[src/rtl/data_mem_responder.sv]
// Word-addressed data memory behind a valid/ready request-response handshake.
// One access is in flight at a time; each response appears WAIT_CYCLES+1 cycles after acceptance.
module data_mem_responder #(
    parameter int DEPTH       = 64,
    parameter int WAIT_CYCLES = 2
) (
    input  logic        clk,
    input  logic        rst,
    input  logic        req_valid,
    input  logic        req_we,
    input  logic [31:0] req_addr,
    input  logic [31:0] req_wdata,
    output logic        req_ready,
    output logic        resp_valid,
    input  logic        resp_ready,
    output logic [31:0] resp_rdata,
    output logic        resp_err
);

    localparam int AW = $clog2(DEPTH);

    typedef enum logic [1:0] {
        S_IDLE = 2'd0,
        S_WAIT = 2'd1,
        S_RESP = 2'd2
    } state_t;

    state_t         state_q, state_d;
    logic [3:0]     cnt_q, cnt_d;
    logic           we_q;
    logic           fault_q;
    logic [AW-1:0]  idx_q;
    logic [31:0]    resp_rdata_q, resp_rdata_d;
    logic           resp_err_q, resp_err_d;

    logic [31:0]    mem [DEPTH];

    logic           accept;
    logic           req_fault;
    logic [AW-1:0]  req_idx;
    logic           enter_resp;
    logic           ld_we;
    logic           ld_fault;
    logic [AW-1:0]  rd_idx;

    assign accept    = req_valid && (state_q == S_IDLE);
    assign req_fault = (req_addr[1:0] != 2'b00) || ({2'b00, req_addr[31:2]} >= 32'(DEPTH));
    assign req_idx   = req_addr[AW+1:2];

    // State register
    always_ff @(posedge clk or posedge rst) begin
        if (rst) begin
            state_q <= S_IDLE;
            cnt_q   <= 4'd0;
        end else begin
            state_q <= state_d;
            cnt_q   <= cnt_d;
        end
    end

    // Next-state logic
    always_comb begin
        state_d = state_q;
        cnt_d   = cnt_q;
        case (state_q)
            S_IDLE: begin
                if (accept) begin
                    if (WAIT_CYCLES == 0) begin
                        state_d = S_RESP;
                    end else begin
                        state_d = S_WAIT;
                        cnt_d   = 4'(WAIT_CYCLES);
                    end
                end
            end
            S_WAIT: begin
                cnt_d = cnt_q - 4'd1;
                if (cnt_q <= 4'd1) begin
                    state_d = S_RESP;
                end
            end
            S_RESP: begin
                if (resp_ready) begin
                    state_d = S_IDLE;
                end
            end
            default: begin
                state_d = S_IDLE;
                cnt_d   = 4'd0;
            end
        endcase
    end

    // Output logic
    always_comb begin
        req_ready  = (state_q == S_IDLE);
        resp_valid = (state_q == S_RESP);
        resp_rdata = resp_rdata_q;
        resp_err   = resp_err_q;
    end

    // With zero wait cycles RESP is entered on the accept edge itself, so the
    // response must come from the live request rather than the captured one.
    assign enter_resp = (state_d == S_RESP) && (state_q != S_RESP);
    assign ld_we      = (state_q == S_IDLE) ? req_we    : we_q;
    assign ld_fault   = (state_q == S_IDLE) ? req_fault : fault_q;
    assign rd_idx     = (state_q == S_IDLE) ? req_idx   : idx_q;

    always_comb begin
        resp_rdata_d = resp_rdata_q;
        resp_err_d   = resp_err_q;
        if (enter_resp) begin
            resp_rdata_d = (!ld_we && !ld_fault) ? mem[rd_idx] : 32'd0;
            resp_err_d   = ld_fault;
        end
    end

    always_ff @(posedge clk or posedge rst) begin
        if (rst) begin
            we_q         <= 1'b0;
            fault_q      <= 1'b0;
            idx_q        <= '0;
            resp_rdata_q <= 32'd0;
            resp_err_q   <= 1'b0;
        end else begin
            if (accept) begin
                we_q    <= req_we;
                fault_q <= req_fault;
                idx_q   <= req_idx;
            end
            resp_rdata_q <= resp_rdata_d;
            resp_err_q   <= resp_err_d;
        end
    end

    // Memory has no reset so stored data survives a reset pulse.
    always_ff @(posedge clk) begin
        if (!rst && accept && req_we && !req_fault) begin
            mem[req_idx] <= req_wdata;
        end
    end

endmodule

[config.mk]
export PLATFORM = asap7
export DESIGN_NAME = data_mem_responder
export DESIGN_NICKNAME = d
export VERILOG_FILES = /design/src/rtl/data_mem_responder.sv
export SDC_FILE = /design/constraint.sdc
export NUM_CORES = 2
export LEC_CHECK = 0
export BUFFER_PORTS_ARGS = -buffer_cell BUFx4_ASAP7_75t_R
export CORE_MARGIN = 1
export CORE_UTILIZATION = 60
export CORNER = BC
export DETAILED_ROUTE_END_ITERATION = 10
export HOLD_SLACK_MARGIN = 12.0
export MAX_ROUTING_LAYER = M5
export PLACE_DENSITY = 0.79
export SLEW_MARGIN = 15
export SYNTH_ARGS = -nofsm -noshare
export SYNTH_HDL_FRONTEND = slang
export SYNTH_SLANG_ARGS = --single-unit
[constraint.sdc]
# times in ps, capacitances in fF
create_clock -name clk -period 540 [get_ports clk]
set_input_delay 81 -clock clk [delete_from_list [all_inputs] [get_ports clk]]
set_output_delay 81 -clock clk [all_outputs]
set_load 2 [all_outputs]
Word level (Yosys, flattened, before mapping)
Memories as Yosys holds them, arrays and structs flattened.
Index checks and enable logic that the tools add are counted.

storage, ports and cells
  register bits = 47
  bits in writable memories = 2048
  input port bits = 69
  output and inout bits = 35
  logic and storage cells = 43
  memories kept = 1

operators by class
  $add $sub $neg = 1
  magnitude comparators = 2
  equal/unequal tests = 5
  multiplexer cells = 12
  bitwise logic cells = 1
  reduce and logical (&&, ||, !) cells = 14

memories
  name  words  bits a word  rd ports  clocked after memory_dff  wr ports  line  RTL
  mem   64     32           1         0                         1         36    logic [31:0] mem [DEPTH];

operators by type and width
  operator               count
  $mux W32               1
  $ge A30 B7 Y1 const B  1
  $pmux W4 S3            1
  $logic_and A1 B1 Y1    6
  $mux W2                3
  $mux W6                1
  $pmux W2 S3            1
  $eq A2 B2 Y1 const B   2
  $le A4 B1 Y1 const B   1
  $logic_not A1 Y1       4
  $mux W1                4
  $mux W4                1
  $sub A4 B1 Y4 const B  1
  $eq A2 B1 Y1 const B   1
  $logic_not A2 Y1       1
  $ne A2 B1 Y1 const B   1
  $ne A2 B2 Y1 const B   1
  $reduce_and A2 Y1      1
  $reduce_bool A2 Y1     1
  $logic_or A1 B1 Y1     1
  $not A1 Y1             1

Depth between registers and ports, before layout
  depth after elaboration = 7
  depth in mapped cells = 14
  gate-level depth less buffers = 8

Worst setup path after synthesis
OpenSTA, ideal clock, no wires.

  kind = input-to-reg
  start = in req_addr[2]
  end = reg resp_rdata_q[23], in the netlist resp_rdata[23]
  setup time = 14.7 ps
  arrival time = 305.4 ps
  data required time = 525.3 ps
  setup slack = 219.9 ps
  stages on the path = 12
  buffers on the path = 5
  path through = BUFx2 -> INVx1 -> NAND2x2 -> NAND2x1 -> BUFx3 -> BUFx3 -> BUFx2 -> BUFx2 -> OAI21x1 -> AOI211x1 -> AOI211x1 -> OR3x1

between the ends
  longest elaborated chain between the ends = 6
  elaborated cells on any way between the ends = 8
  those cells by class = order compare (1); mux (3); reduce/logical (3); memory (1)

RTL lines
  item                  line  RTL
  from (decl)           11    input logic [31:0] req_addr,
  $ge A30 B7 Y1         47    assign req_fault = (req_addr[1:0] != 2'b00) || ({2'b00, req_addr[31:2]} >= 32'(DEPTH));
  $logic_or A1 B1 Y1    47
  $mux W1               106   assign ld_fault = (state_q == S_IDLE) ? req_fault : fault_q;
  $logic_not A1 Y1      113   resp_rdata_d = (!ld_we && !ld_fault) ? mem[rd_idx] : 32'd0;
  $logic_and A1 B1 Y1   113
  $mux W32 (*)          113
  to (signal assigned)  131   resp_rdata_q <= resp_rdata_d;
  to (decl)             33    logic [31:0] resp_rdata_q, resp_rdata_d;

Mark *: on every way between the ends. The rest lies on a longest branch, timed or not.
A chain may end at the register's enable or synchronous reset.

Worst setup path after layout
  start = reg state_q[0]
  end = reg resp_rdata_q[25], in the netlist resp_rdata[25]

between the ends
  longest elaborated chain between the ends = 6
  elaborated cells on any way between the ends = 19
  those cells by class = eq/ne (4); mux (8); reduce/logical (6); memory (1)

RTL lines
  item                                                     line  RTL
  from (decl)                                              28    state_t state_q, state_d;
  from (signal assigned)                                   56    state_q <= state_d;
  branches (longest 6 deep; another with $mem_v2 Z64 W32)  --

Parallel ways; which one is timed is not known.

==> run_results.csv <==
group,metric,value,unit
clock_network,holdBufCountCts,6,
floorplan,rows,183,
synthesis,seq_area_frac_synth,41.80,%
timing,final.setup_skew,13.35,ps
detailed_routing,routed_wl,38.70,mm
placement,dpl.hpwl,22.93,mm
clock_network,clk_latency,90,ps
global_routing,grt_pass1_vias,90702,
power_and_ir_drop,power_density,12060,mW/mm^2
synthesis,synth.area.top_cells,"DFFHQNx1, OA21x2, NAND2x1",
synthesis,synth_cells,11024,
setup_path,criticalPathCategory,"register to register",
setup_path,cp.required,606,ps
detailed_routing,drt_iter0_markers,2824,
timing,finalCriticalPeriod,528.4,ps
clock_network,cts_resized,0,
layout,layout-drive-gt1-share,28.77,%
run_status,status,"finished with violations",
floorplan,die_height,51.52,um
setup_path,worstPathCellList,"NAND2x2 -> BUFx3 -> OR3x1 -> NAND2x1 -> BUFx3 -> AO32x1 -> OR4x1 -> AND5x1 -> OR3x1",
timing,tns,0,ps
setup_path,end_kind,"register",
setup_path,cpPeakStageDelay,111,ps
floorplan,die_area,0.002654,sq mm
timing,hold_viol_final,0,
detailed_routing,num_vias,105601,
clock_network,clk_pin_slew_worst_paths,17,ps
setup_path,cpMaxStageDelayCell,"NAND2x1",
detailed_routing,drc,0,
clock_network,post-cts-setup-buffer-count,0,
floorplan,start_util,60.20,%
global_routing,grt_use_total,21.79,%
synthesis,synth_area_leader_cell,"DFFHQNx1",
detailed_routing,vias_per_cell,9.736,
clock_network,numCtsBuffers,105,
clock_network,cts_sinks,2095,
setup_path,worstPathArrival,595,ps
run,maxCapViolations,0,
placement,port_buffers,103,
clock_network,cts-root-buf,"BUFx16f",
timing,worstMarginPinSlew,367.0,ps
floorplan,die_x,51.52,um
layout,finalNetCount,10365,
detailed_routing,wire_per_inst,3.569,um
timing,min_period_over_period,97.85,%
placement,place_area,0.001433,sq mm
clock_network,htree_levels,3,
power_and_ir_drop,cellLeakagePower,1044,nW
synthesis,yosysWarnings,1,
clock_network,cts_tree,"built",
synthesis,synth_cell_types,40,
layout,final_area,0.001497,sq mm
setup_path,path_max_fanout,46,
layout,syn2layout_area_growth,1.757,%
synthesis,ys_ff_latch,2095,
global_routing,overflow,0,
worst_hold_path,hold_path.class,"input port to register",
setup_path,start_kind,"register",
timing,rsz0062_at_grt,"false",
global_routing,grt_pass1_wl,55.75,mm
synthesis,yosys.area.top_type_share,40.59,%
timing,setup_viol,0,
power_and_ir_drop,ir_drop,9730,uV
layout,num_antenna_cells,0,
layout,layout_commonest_cell,"OA21x2",
synthesis,netlist_area,0.001471,sq mm
clock_network,cts_buffer_depth,3,
global_routing,grt_max_degree,145,
placement,gp_congestion,0.6654,
timing,fmax,1.892,GHz
timing,relSlewSlack,-14.67,%
floorplan,fp.coreArea,0.002444,sq mm
detailed_routing,ant_nets,0,
timing,maxSlewViolCount,78,
synthesis,synth.avg_cell_area,0.1335,sq um
floorplan,boundaryPins,104,
detailed_routing,firstDrtPassIters,5,
layout,mostFrequentLayoutCells,"OA21x2, DFFHQNx1, NAND2x1",
run_status,violations,"max-slew violations",
-- flip-flops by register name (all words and copies together), names as in the netlist --
| register | flops |
|---|---|
| cnt_q | 4 |
| idx_q | 6 |
| resp_rdata | 32 |
| mem | 2048 |
| resp_err | 1 |
| state_q | 2 |
| we_q | 1 |
| fault_q | 1 |
-- final cells by class --
cell class	instances	area, sq um
Fill cell	11379	946.8
Multi-Input combinational cell	7114	739.6
Sequential cell	2095	615.0
Clock buffer	170	59.28
Timing Repair Buffer	376	40.72
Inverter	557	24.42
Tap cell	458	13.36
Clock inverter	29	2.799
Tie cell	47	2.056
-- metrics by stage --
| stage | hold slack, ps | util, % | setup slack (ps) | cells | power (W) |
|---|---|---|---|---|---|
| floorplan | 36.88 | - | 219.9 | 11070 | 0.01151 |
| global placement | 41.60 | 58.61 | 55.80 | 10634 | 0.01255 |
| detailed placement | 41.04 | 58.61 | 54.79 | 10634 | 0.01258 |
| CTS | 12.04 | 61.17 | 46.34 | 10839 | 0.01783 |
| global route | 18.97 | 61.26 | 16.81 | 10846 | 0.01830 |
| finish | 24.50 | 61.26 | 11.59 | 10846 | 0.01806 |
-- where the power goes --
part	internal [W]	switching, W
combinational	0.00245	0.00432
clock	0.00330	0.00216
sequential	0.00581	0.0000214
total	0.0116	0.00651
-- Yosys cell counts (all sizes together) --
master     instances
AND2               9
AND3             868
AND4              49
AND5              31
AO21             798
AO22               1
AO221             22
AO31              35
AO32              66
AO33             117
AOI21             20
AOI211           580
AOI221            13
BUF             1257
DFFASRHQN         47
DFFHQN          2048
INV              557
NAND2           1635
NAND3              1
NOR2              11
NOR3              35
OA21            2131
OA211             10
OA33              37
OAI21             65
OAI22             15
OR2                3
OR3              322
OR4              173
OR5               67
TIEHI              1
-- metal layers --
layer  wire [um]  GRT usage [%]  up-vias
M7             0              -        -
M6             0              -        0
M5          1122          3.146        0
M4          6202          5.544      728
M3         18710          34.27     9280
M2         12670          38.72    58570
M1             -              -    37023
-- worst max-delay path, delay by kind of cell (launching register included) --
kind                   cells  cell delay (ps)
AO/OA/AOI/OAI              1               25
buffers and inverters      2               85
flip-flops                 1               50
AND/OR/NAND/NOR            6              295
-- logic make-up (layout without fill, tap and decap cells) --
| kind of cell | count (synthesis) | after routing | synth area share, % |
|---|---|---|---|
| simple gates | 3204 | 3204 | 19.80 |
| buf+inv | 1814 | 1132 | 8.068 |
| other cells | 1 | 47 | 0.002973 |
| flops | 2095 | 2095 | 41.80 |
| compound gates | 3910 | 3910 | 30.33 |
-- path summary, 6_finish.rpt --
path / startpoint / to / slack (ps) / cells after the start
setup reg to reg: state_q[0] / resp_rdata[25] / 12 / 9
setup / recovery: state_q[0] / resp_rdata[25] / 12 / 9
hold reg to reg: resp_err / resp_err / 41 / 1
max in group asynchronous: rst / resp_rdata[22] / 424 / 4
hold / removal: req_addr[4] / idx_q[2] / 24 / 2
min in group asynchronous: rst / resp_err / 27 / 4
(Power assumes the default switching activity.)
